--- config.mk ---
export PLATFORM = ihp-sg13g2
export DESIGN_NAME = fetch_align_unit
export DESIGN_NICKNAME = d
export VERILOG_FILES = /design/src/rtl/fetch_align_unit.sv
export SDC_FILE = /design/constraint.sdc
export NUM_CORES = 1
export LEC_CHECK = 0
export BUFFER_PORTS_ARGS = -buffer_cell sg13g2_buf_4
export CAP_MARGIN = 15
export CORE_ASPECT_RATIO = 0.75
export CORE_MARGIN = 17
export CORE_UTILIZATION = 60
export CTS_CLUSTER_DIAMETER = 30
export DETAILED_ROUTE_END_ITERATION = 8
export GPL_TIMING_DRIVEN = 0
export PLACE_DENSITY = 0.95
export SLEW_MARGIN = 0
export SYNTH_ARGS = -nofsm -noshare
export SYNTH_HDL_FRONTEND = slang
export SYNTH_SLANG_ARGS = --single-unit
--- constraint.sdc ---
create_clock -name clk -period 2.85 [get_ports clk]
set_clock_uncertainty 0.1 [all_clocks]
set_input_delay 0.285 -clock clk [delete_from_list [all_inputs] [get_ports clk]]
set_output_delay 0.285 -clock clk [all_outputs]
set_load 0.01 [all_outputs]
--- src/rtl/fetch_align_unit.sv ---
// Fetch/align stage: pulls one instruction byte per cycle at the current PC,
// assembles 1- or 2-byte instructions (opcode + optional immediate) and hands
// them to the decoder over a valid/ready handshake. Also drives the
// sequential PC-advance request back to the program counter.
module fetch_align_unit #(
  parameter logic [3:0] TWO_BYTE_OP = 4'hC,
  parameter logic [7:0] NOP_BYTE    = 8'h00
) (
  input  logic       clk,
  input  logic       rst,
  input  logic [7:0] instr_in,
  input  logic [7:0] pc_cur,
  input  logic       stall,
  input  logic       flush,
  input  logic       out_ready,
  output logic       pc_adv,
  output logic       out_valid,
  output logic [7:0] out_instr,
  output logic [7:0] out_imm,
  output logic       out_two_byte,
  output logic [7:0] out_pc,
  output logic [7:0] out_pc_next
);

  typedef enum logic {
    FETCH_OP  = 1'b0,
    FETCH_IMM = 1'b1
  } state_t;

  state_t     r_state;
  logic [7:0] r_op_reg;
  logic [7:0] r_op_pc;
  logic       r_out_valid;
  logic [7:0] r_out_instr;
  logic [7:0] r_out_imm;
  logic       r_out_two_byte;
  logic [7:0] r_out_pc;
  logic [7:0] r_out_pc_next;

  logic       w_free;
  logic       w_accept;
  logic       w_is_two_byte;

  // Output slot is free when empty or being drained; a byte is taken only
  // when nothing (stall, flush, reset) blocks the pipeline.
  always_comb begin
    w_free        = !r_out_valid || out_ready;
    w_accept      = w_free && !stall && !flush && !rst;
    w_is_two_byte = (instr_in[7:4] == TWO_BYTE_OP);
  end

  assign pc_adv       = w_accept;
  assign out_valid    = r_out_valid;
  assign out_instr    = r_out_instr;
  assign out_imm      = r_out_imm;
  assign out_two_byte = r_out_two_byte;
  assign out_pc       = r_out_pc;
  assign out_pc_next  = r_out_pc_next;

  // Assembly FSM with registered outputs; flush outranks stall and handshake.
  always_ff @(posedge clk) begin
    if (rst) begin
      r_state        <= FETCH_OP;
      r_op_reg       <= NOP_BYTE;
      r_op_pc        <= '0;
      r_out_valid    <= 1'b0;
      r_out_instr    <= NOP_BYTE;
      r_out_imm      <= NOP_BYTE;
      r_out_two_byte <= 1'b0;
      r_out_pc       <= '0;
      r_out_pc_next  <= '0;
    end else if (flush) begin
      r_state        <= FETCH_OP;
      r_op_reg       <= NOP_BYTE;
      r_out_valid    <= 1'b0;
      r_out_instr    <= NOP_BYTE;
      r_out_imm      <= NOP_BYTE;
      r_out_two_byte <= 1'b0;
      r_out_pc       <= NOP_BYTE;
      r_out_pc_next  <= NOP_BYTE;
    end else if (w_accept) begin
      unique case (r_state)
        FETCH_OP: begin
          r_op_reg <= instr_in;
          r_op_pc  <= pc_cur;
          if (w_is_two_byte) begin
            r_state     <= FETCH_IMM;
            r_out_valid <= 1'b0;
          end else begin
            r_out_valid    <= 1'b1;
            r_out_instr    <= instr_in;
            r_out_imm      <= NOP_BYTE;
            r_out_two_byte <= 1'b0;
            r_out_pc       <= pc_cur;
            r_out_pc_next  <= pc_cur + 8'd1;
          end
        end
        FETCH_IMM: begin
          r_state        <= FETCH_OP;
          r_out_valid    <= 1'b1;
          r_out_instr    <= r_op_reg;
          r_out_imm      <= instr_in;
          r_out_two_byte <= 1'b1;
          r_out_pc       <= r_op_pc;
          r_out_pc_next  <= r_op_pc + 8'd2;
        end
        default: r_state <= FETCH_OP;
      endcase
    end else if (r_out_valid && out_ready) begin
      // Handshake still drains the output slot while stalled.
      r_out_valid <= 1'b0;
    end
  end

endmodule

=== Word level (Yosys, flattened, before mapping) ===
Index checks and enable logic that the tools add are counted.

* Memories: 0
* ROM bits: 0
* Output and inout bits: 35
* Input bits: 21
* Word-level logic and storage cells: 45
* Register bits after elaboration: 51
* Memory bits (writable): 0
* Latch bits: 0

* Multiply operators: 0
* Bitwise gates (word level): 2
* Shifts and indexed selects: 0
* Add/subtract/negate cells: 2
* Reductions and logical operators: 14
* Order comparisons: 0
* Eq/ne operators: 2
* Div/mod/pow operators: 0
* Mux-type cells: 16

{| class="wikitable"
|+ Operators with widths
! cell !! number
|-
| 8-bit one-hot mux with 2 select lines || 4
|-
| 8-bit two-way mux || 4
|-
| 8-bit by 1-bit adder with 8-bit output, second input constant || 1
|-
| 8-bit by 2-bit adder with 8-bit output, second input constant || 1
|-
| 1-bit one-hot mux with 2 select lines || 3
|-
| 1-bit two-way mux || 5
|-
| 4-bit equality test, second input constant || 1
|-
| 1-bit logical AND || 4
|-
| 1-bit zero test || 4
|-
| 2-bit AND reduction || 2
|-
| 3-bit AND reduction || 1
|-
| 2-bit != test, second input constant || 1
|-
| 1-bit inverter || 2
|-
| 2-bit nonzero test || 1
|-
| 2-bit OR reduction || 1
|-
| 1-bit logical OR || 1
|}

=== Depth between registers and ports, before layout ===
Gate-level depths: netlist of the first run.

* Depth after elaboration: 6
* Mapped depth: 8
* Depth with buffers taken out: 6

=== Worst setup path after synthesis of the first run ===
Ideal clock, no wire load.

* Path type: input-to-reg
* Start point: in rst
* End point: reg r_out_instr[7], in the netlist out_instr[7]
* Library setup time: 140 ps
* Cell stages on the path: 7
* Buffers on the path: 3
* Data required time: 2,610 ps
* Slack: 1,521 ps
* Arrival time: 1,089 ps
* Cell sequence: buf_8 -> nor2_2 -> nand3b_1 -> a21o_1 -> buf_2 -> buf_4 -> a221oi_1

* Longest elaborated chain between the ends: 3
* Elaborated cells between the ends (all ways): 4

{| class="wikitable"
|+ RTL lines
! element !! line !! source
|-
| start, declared || 10 || <nowiki>input logic rst,</nowiki>
|-
| 1-bit zero test || 48 || <nowiki>w_accept = w_free && !stall && !flush && !rst;</nowiki>
|-
| 1-bit logical AND || 48 ||
|-
| 2-bit AND reduction (no line) || n/a ||
|-
| end signal, assigned || 91 || <nowiki>r_out_instr <= instr_in;</nowiki>
|-
| end signal, assigned || 101 || <nowiki>r_out_instr <= r_op_reg;</nowiki>
|-
| end, declared || 34 || <nowiki>logic [7:0] r_out_instr;</nowiki>
|}

Parallel ways exist; a longest one is shown, timed or not.
A chain may end at the register's enable or synchronous reset.

=== Worst setup path after layout of the first run ===
* Start point: in rst
* End point: out pc_adv

* Longest elaborated chain between the ends: 2

{| class="wikitable"
|+ RTL lines
! element !! line !! source
|-
| 1-bit zero test || 48 ||
|-
| 1-bit logical AND || 48 ||
|-
| end, declared || 16 || <nowiki>output logic pc_adv,</nowiki>
|}

Every way passes these cells.

==> impl_metrics.yaml, run 1 <==
outcome:
  status: "finished, final reports clean"
worst_setup_path:
  cp_slowest_stage_delay_ns: 0.28
  crit_path_frequent_cell: "buf_1"
  path_max_fanout: 8
  worst-setup-path-type: "in2out"
  cpMaxStageDelayCell: "nand3b_1"
  startpoint_type: "primary input"
  worstPathArrival_ns: 1.54
  path_cells: "buf_8 -> buf_1 -> nor2_2 -> nand3b_1 -> inv_1 -> buf_1 -> buf_1 -> buf_4"
  cp-end-kind: "output port"
  required_ns: 2.47
finish:
  finalNetCount: 438
  drive_gt1_share_pct: 20.48
  final_cells: 420
  diodes: 0
  syn_to_final_growth_pct: 29.79
  n_fill_cell: 272
  fin_area_um2: 6222
sta:
  setup-violations-final: 0
  whs_ns: 0.06596
  maxSlewHeadroom_pct: 88.69
  final.min_clock_period_ns: 1.928
  fin_crit_sh_pct: 67.65
  rsz0062_at_grt: "no"
  hold_viol_final: 0
  final_max_slew_viol_count: 0
  fmax_ghz: 0.5186
  drv_fanout: 0
  tns_ns: 0
  setup_ws_ns: 0.9219
  tightest_slew_ns: 0.2837
grt:
  grt_antenna_before_repair: 0
  grt_pass1_vias: 2453
  grt_first_pass_wirelength_um: 16330
  grt_max_degree: 9
  overflow: 0
  grt.total_usage_pct: 9.698
synth:
  synth-seq-area-share_pct: 52.12
  synth_top_area_share_pct: 52.12
  avgSynthCellArea_um2: 16.82
  synthCells: 285
  yosysTopAreaCell: "dfrbpq_1"
  ys_seq_elements: 51
  yosysMostFrequentCell: "nand2_1"
  yosys-top-cells-count: "nand2_1, dfrbpq_1, nor2_1"
  ys_types: 29
  yosys-top-cells-area: "dfrbpq_1, nand2_1, mux2_1"
  yosys_warnings: 1
  synthFlopType: "dfrbpq_1"
  syn_area_um2: 4794
pwr:
  p_sw_uw: 222.8
  power.density_nw_per_um2: 220.9
  swShare_pct: 16.21
  leakagePower_nw: 116.7
  comb_power_share_pct: 8.0
  vdd_drop_max_v: 0.004549
  power_frac_seq_pct: 71.8
  p_clk_share_pct: 20.1
  power.internal_mw: 1.151
route:
  dr.pass1.iters: 4
  dr_wl_metal4_um: 523
  viasPerCell: 5.612
  dr.max_layer_used: "Metal5"
  vias: 2357
  drt_iter0_markers: 120
  drc: 0
  wl_per_cell_um: 24.64
  antenna_left: 0
  dr_wl_metal3_um: 4635
  drt-total-wl_um: 10350
  drt-metal2-wl_um: 5185
cts:
  clkSlewWorstSetupHoldPaths_ns: 0.05
  ctsRootBufferMaster: "buf_4"
  htreeDepth: 3
  cts_hold_buf: 0
  clkSinkCount: 51
  cts_setup_buffers: 0
  clk_path_buf_depth: 2
  tritoncts: "built"
  clk_latency_ns: 0.23
  cts_made_buffers: 9
  ctsResizeCount: 0
hold_path:
  hold_class: "in2reg"
floorplan:
  start_util_pct: 64.98
  rows: 19
  die-height_um: 111.4
  die_w_um: 137.2
  n_tap_cell: 0
  die_area_um2: 15290
  coreArea_um2: 7377
  boundaryPins: 56
place:
  io_buffers: 54
  place_ws_ns: 0.8211
  gp_congestion: 0.4892
  dp_hpwl_um: 8344
  dp.cells: 406
  dpl_cell_area_um2: 6064
run:
  drv_cap: 0
==> layout by cell type (no fill, tap or decap), types with 2 or more instances in the layout <==
| cell type | instances |
|---|---|
| buf_4 | 64 |
| nand2_1 | 56 |
| dfrbpq_1 | 51 |
| tiehi | 51 |
| nor2_1 | 29 |
| buf_1 | 27 |
| a21oi_1 | 24 |
| o21ai_1 | 21 |
| nand3_1 | 18 |
| mux2_1 | 15 |
| inv_1 | 11 |
| nor3_2 | 10 |
| nor3_1 | 7 |
| xor2_1 | 7 |
| buf_8 | 4 |
| buf_2 | 4 |
| xnor2_1 | 4 |
| or2_1 | 3 |
| nor2_2 | 2 |
| nand2b_1 | 2 |
| nand4_1 | 2 |
==> worst max-delay path, delay by kind of cell <==
family,cells,cell delay (ns)
buf+inv,6,0.81
simple gates,2,0.45
==> power groups by stage <==
| stage | Combinational [mW] | Clock, mW | Sequential (mW) |
|---|---|---|---|
| final | 0.110 | 0.277 | 0.987 |
| after global routing | 0.120 | 0.310 | 0.987 |
| after CTS | 0.107 | 0.286 | 0.987 |
| after detailed placement | 0.107 | 0 | 1.00 |
| after global placement | 0.0997 | 0 | 1.00 |
| after floorplan | 0.0559 | 0 | 1.00 |
==> logic make-up (layout without fill, tap and decap cells) <==
logic type      count (synthesis)  count (layout)  share of synthesized area (%)
buf+inv                        25             110                          5.223
xor+xnor                       11              11                          3.331
other cells                     1              51                         0.1514
mux                            15              15                          5.678
flops                          51              51                          52.12
compound gates                 48              48                          9.387
simple gates                  134             134                          24.11
==> worst paths after layout <==
path | end | slack [ns] | start | cells after the start
worst min register to register | out_pc_next[7] | 0.19 | out_pc_next[7] | 2
worst max-delay path | pc_adv | 0.92 | rst | 8
worst max register to register | out_instr[7] | 1.26 | r_state | 7
worst min-delay path | r_op_pc[0] | 0.07 | rst | 2
==> through the flow <==
| stage | utilization (%) | power (mW) |
|---|---|---|
| floorplan | - | 1.057 |
| global placement | 80.52 | 1.100 |
| detailed placement | 82.19 | 1.108 |
| CTS | 84.33 | 1.380 |
| global route | 84.33 | 1.417 |
| finish | 84.33 | 1.374 |
==> final cells by class <==
type	count	area (um2)	share of cell area [%]
multi-input combinational	208	2038	32.75
inverter	6	32.66	0.5249
sequential	51	2498	40.16
clock inverter	5	27.22	0.4374
tie	51	370.1	5.949
clock buffer	9	130.6	2.100
buffer	19	217.7	3.500
timing repair buffer	71	907.2	14.58
==> routing by layer <==
layer   GRT usage (%)  vias up
Metal5              0        -
Metal2          24.03     1073
Metal1              -     1217
Metal4         0.9363        2
Metal3          15.22       65
Power figures use the tool's default switching activity.
==> inputs of run 2 (changes only) <==
--- a/config.mk
+++ b/config.mk
@@ -9,11 +9,11 @@
 export CAP_MARGIN = 15
 export CORE_ASPECT_RATIO = 0.75
 export CORE_MARGIN = 17
-export CORE_UTILIZATION = 60
+export CORE_UTILIZATION = 55
 export CTS_CLUSTER_DIAMETER = 30
 export DETAILED_ROUTE_END_ITERATION = 8
 export GPL_TIMING_DRIVEN = 0
-export PLACE_DENSITY = 0.95
+export PLACE_DENSITY = 0.89
 export SLEW_MARGIN = 0
 export SYNTH_ARGS = -nofsm -noshare
 export SYNTH_HDL_FRONTEND = slang
==> constraint.sdc (replaced) <==
create_clock -name clk -period 1.8 [get_ports clk]
set_clock_uncertainty 0.1 [all_clocks]
set_input_delay 0.18 -clock clk [delete_from_list [all_inputs] [get_ports clk]]
set_output_delay 0.18 -clock clk [all_outputs]
set_load 0.01 [all_outputs]
==> impl_metrics.yaml, run 2 (synthesis results as in run 1) <==
outcome:
  status: "finished, final reports clean"
worst_setup_path:
  rrSetupSlack_ns: 0.18
  crit_buf_inv: 6
  cp.depth: 10
  required_ns: 1.82
  worstPathArrival_ns: 1.73
  cpMaxStageDelayCell: "dlygate4sd3_1"
  cp-end-kind: "flip-flop"
  worst-setup-path-type: "in2reg"
  cp_slowest_stage_delay_ns: 0.35
  crit_path_frequent_cell: "buf_2"
  path_cells: "dlygate4sd3_1 -> buf_4 -> inv_1 -> nor3_1 -> a21o_1 -> buf_2 -> buf_2 -> buf_1 -> nor2_1 -> nor3_2"
  startpoint_type: "primary input"
  r2r_end: "out_pc_next[7]"
  worstReg2RegStart: "r_state"
  crit_family: "buffers and inverters"
  reg2reg_depth: 7
  path_max_fanout: 8
hold_path:
  whs_path_depth: 3
  min_from: "instr_in[1]"
  hold_class: "in2reg"
  holdPathEnd: "r_op_reg[1]"
grt:
  overflow: 0
  grt.total_usage_pct: 9.223
  grt_pass1_vias: 2417
  grt_first_pass_wirelength_um: 16000
  grt_antenna_before_repair: 0
  grt_max_degree: 9
finish:
  fin_area_um2: 6352
  n_fill_cell: 357
  seqCellArea_um2: 2498
  multi_input_area_um2: 2038
  finalNetCount: 446
  final_cell_mix: "buf_4, nand2_1, dfrbpq_1, tiehi, nor2_1"
  diodes: 0
  final_common_cell: "buf_4"
  drive_gt1_share_pct: 20.09
  syn_to_final_growth_pct: 32.51
sta:
  final.min_clock_period_ns: 1.714
  maxSlewHeadroom_pct: 88.14
  tightest_slew_ns: 0.2974
  final_max_slew_viol_count: 0
  fin_crit_sh_pct: 95.23
  rsz0062_at_grt: "no"
  setup-violations-final: 0
  drv_fanout: 0
  hold_viol_final: 0
  setup_ws_ns: 0.08584
  tns_ns: 0
  fmax_ghz: 0.5834
cts:
  cts_made_buffers: 9
  ctsRootBufferMaster: "buf_4"
  clkSlewWorstSetupHoldPaths_ns: 0.05
  ctsResizeCount: 0
  htreeDepth: 3
  clk_path_buf_depth: 2
  cts_setup_buffers: 0
  clkSinkCount: 51
  clk_latency_ns: 0.24
  tritoncts: "built"
route:
  drt_iter0_markers: 140
  drt-total-wl_um: 10650
  dr.max_layer_used: "Metal4"
  drc: 0
  antenna_left: 0
  dr.pass1.iters: 4
  vias: 2404
  viasPerCell: 5.617
  dr_wl_metal3_um: 4968
  drt-metal2-wl_um: 5167
  dr_wl_metal4_um: 517
  wl_per_cell_um: 24.89
place:
  place_ws_ns: -0.1242
  io_buffers: 54
  dp_hpwl_um: 8629
  gp_congestion: 0.4935
  dpl_cell_area_um2: 6064
run:
  drv_cap: 0
floorplan:
  n_tap_cell: 0
  die-height_um: 114.9
  coreArea_um2: 8129
  rows: 20
  die_w_um: 141.8
  start_util_pct: 58.97
  die_area_um2: 16290
  boundaryPins: 56
pwr:
  vdd_drop_max_v: 0.005137
  power.density_nw_per_um2: 345.2
  leakagePower_nw: 152.7
[run 2: final cells by class]
class | instances | area share, %
Sequential cell | 51 | 39.33
Multi-Input combinational cell | 208 | 32.08
Inverter | 6 | 0.5141
Clock buffer | 9 | 2.057
Buffer | 19 | 3.428
Clock inverter | 5 | 0.4284
Tie cell | 51 | 5.827
Timing Repair Buffer | 79 | 16.34
[run 2: report_power, final]
| group | total (mW) | switching [mW] | internal [mW] |
|---|---|---|---|
| Combinational | 0.185 | 0.0990 | 0.0861 |
| Clock | 0.445 | 0.252 | 0.193 |
| Sequential | 1.56 | 0.00965 | 1.55 |
| Total | 2.19 | 0.360 | 1.83 |
[run 2: worst max path at each step]
stage | start | end | slack, ns
CTS | rst | pc_adv | 0.11
detailed placement | rst | out_pc_next[1] | -0.12
finish | instr_in[6] | out_instr[1] | 0.09
global placement | rst | out_instr[1] | 0.33
floorplan | rst | out_instr[7] | 0.58
global route | rst | pc_adv | 0.003
[run 2: what timing repair did]
item | in CTS | in global routing
setup endpoints to repair | 0 | 1
hold buffers | 1 | 7
endpoints found under the hold margin | 2 | 8
[run 2: metal layers]
layer	up-vias	GRT usage, %
Metal3	92	15.26
Metal2	1082	22.32
Metal5	-	0
Metal1	1230	-
Metal4	0	0.2358
[run 2: per-stage QoR]
step	hold slack [ns]	utilization, %	cells	power, mW
6_report	0.02792	78.15	428	2.193
5_1_grt	0.0009015	78.15	428	2.253
2_1_floorplan	0.1777	-	335	1.673
3_5_place_dp	0.1880	74.60	406	1.755
3_3_place_gp	0.1818	73.08	389	1.743
4_1_cts	0.007304	76.74	421	2.182
[run 2: worst reg2reg max path: stages (launching register included)]
cell	delay, ns
dfrbpq_1	0.18
buf_1	0.12
buf_1	0.16
buf_1	0.27
buf_1	0.16
buf_1	0.22
mux2_1	0.21
o21ai_1	0.08
==> inputs of run 3 (changes only) <==
--- a/config.mk
+++ b/config.mk
@@ -5,13 +5,15 @@
 export SDC_FILE = /design/constraint.sdc
 export NUM_CORES = 1
 export LEC_CHECK = 0
-export BUFFER_PORTS_ARGS = -buffer_cell sg13g2_buf_4
 export CAP_MARGIN = 15
+export CELL_PAD_IN_SITES_DETAIL_PLACEMENT = 1
+export CELL_PAD_IN_SITES_GLOBAL_PLACEMENT = 2
 export CORE_ASPECT_RATIO = 0.75
 export CORE_MARGIN = 17
-export CORE_UTILIZATION = 55
+export CORE_UTILIZATION = 41
 export CTS_CLUSTER_DIAMETER = 30
 export DETAILED_ROUTE_END_ITERATION = 8
+export DONT_BUFFER_PORTS = 1
 export GPL_TIMING_DRIVEN = 0
 export PLACE_DENSITY = 0.89
 export SLEW_MARGIN = 0
==> impl_metrics.yaml, run 3 (synthesis results as in run 1) <==
cts:
  clk_path_buf_depth: 2
  clk_latency_ns: 0.24
  ctsResizeCount: 0
  clkSinkCount: 51
  htreeDepth: 3
  cts_made_buffers: 9
  clkSlewWorstSetupHoldPaths_ns: 0.05
  tritoncts: "built"
  ctsRootBufferMaster: "buf_4"
sta:
  hold_viol_final: 0
  maxSlewHeadroom_pct: 89.02
  drv_fanout: 0
  fmax_ghz: 0.6227
  fin_crit_sh_pct: 89.22
  final_max_slew_viol_count: 0
  tightest_slew_ns: 0.2752
  setup_ws_ns: 0.1941
  setup-violations-final: 0
  tns_ns: 0
  rsz0062_at_grt: "no"
  final.min_clock_period_ns: 1.606
worst_setup_path:
  crit_path_frequent_cell: "buf_1"
  reg2reg_depth: 8
  worst-setup-path-type: "reg2reg"
  worstPathArrival_ns: 1.62
  cp_slowest_stage_delay_ns: 0.27
  cpMaxStageDelayCell: "buf_1"
  path_max_fanout: 8
  required_ns: 1.81
  cp-end-kind: "flip-flop"
  crit_buf_inv: 5
  startpoint_type: "flip-flop"
  path_cells: "buf_1 -> buf_1 -> buf_1 -> buf_1 -> buf_1 -> o21ai_1 -> nor2_1 -> nor3_2"
  cp.depth: 8
  crit_family: "buffers and inverters"
floorplan:
  die_w_um: 158.9
  rows: 24
  die_area_um2: 20280
  start_util_pct: 42.50
  n_tap_cell: 0
  boundaryPins: 56
  die-height_um: 127.6
  coreArea_um2: 11280
route:
  viasPerCell: 5.697
  drc: 0
  wl_per_cell_um: 29.57
  drt_iter0_markers: 122
  antenna_left: 0
  vias: 2222
  dr.pass1.iters: 4
  drt-total-wl_um: 11530
place:
  gp_congestion: 0.4924
  dp_hpwl_um: 8906
  place_ws_ns: -0.2130
  dpl_cell_area_um2: 5280
  io_buffers: 0
finish:
  fin_area_um2: 5795
  n_fill_cell: 766
  finalNetCount: 408
  final_common_cell: "nand2_1"
  final_core_util_pct: 51.38
  drive_gt1_share_pct: 8.974
  final_cell_mix: "nand2_1, dfrbpq_1, tiehi, buf_1, nor2_1"
  diodes: 0
  syn_to_final_growth_pct: 20.89
pwr:
  power.density_nw_per_um2: 375.8
  leakagePower_nw: 333.3
  vdd_drop_max_v: 0.008362
  total_power_mw: 2.178
run:
  drv_cap: 0
outcome:
  status: "finished, final reports clean"
hold_path:
  whs_path_depth: 3
  hold_class: "in2reg"
grt:
  grt_max_degree: 9
  grt.total_usage_pct: 8.009
  grt_antenna_before_repair: 0
  grt_first_pass_wirelength_um: 17780
  grt_pass1_vias: 2500
  overflow: 0
-- run 3: cell count changes in the layout (fill, tap and decap cells not counted), sizes merged --
cell         change
buf             -49
dlygate4sd3     +11
-- run 3: worst paths after layout --
| check | startpoint | end | slack (ns) |
|---|---|---|---|
| hold reg to reg | r_op_reg[2] | r_op_reg[2] | 0.21 |
| setup / recovery | r_state | out_instr[6] | 0.19 |
| hold / removal | flush | out_imm[3] | 0.02 |
| setup reg to reg | r_state | out_instr[6] | 0.19 |
-- run 3: worst reg2reg max path, stage by stage (launching register included) --
cell and delay (ns):
dfrbpq_1 0.18, buf_1 0.12, buf_1 0.15, buf_1 0.27
buf_1 0.16, buf_1 0.20, o21ai_1 0.14, nor2_1 0.11
nor3_2 0.05
-- run 3: area by class of cell --
type / count / area (um2) / share of cell area [%]
Timing Repair Buffer: 41 / 480.8 / 8.297
Multi-Input combinational cell: 208 / 2038 / 35.16
Inverter: 6 / 32.66 / 0.5636
Clock inverter: 5 / 27.22 / 0.4696
Sequential cell: 51 / 2498 / 43.11
Clock buffer: 9 / 130.6 / 2.254
Buffer: 19 / 217.7 / 3.757
Tie cell: 51 / 370.1 / 6.387
-- run 3: metal layers --
metal	global-route usage (%)	up-vias	wire, um
Metal3	13.40	33	5629
Metal2	19.48	1034	5565
Metal4	0	2	321
Metal1	-	1153	-
Metal5	0	-	14
-- run 3: timing repair --
| action | in CTS | in global routing |
|---|---|---|
| setup buffers | 0 | 5 |
| endpoints found under the hold margin | 26 | 0 |
| endpoints found under the setup margin | 0 | 27 |
| hold buffers | 19 | 0 |
-- run 3: through the flow --
stage,std cells,hold slack (ns)
after floorplan,335,0.1777
after global placement,335,0.1829
after detailed placement,352,0.1900
after CTS,385,0.007153
after global routing,390,0.02137
final,390,0.01596
-- run 3: power breakdown --
part / switching [mW] / total, mW / internal [mW]
sequential: 0.0134 / 1.57 / 1.55
combinational: 0.0858 / 0.154 / 0.0684
clock: 0.264 / 0.458 / 0.193
total: 0.364 / 2.18 / 1.81
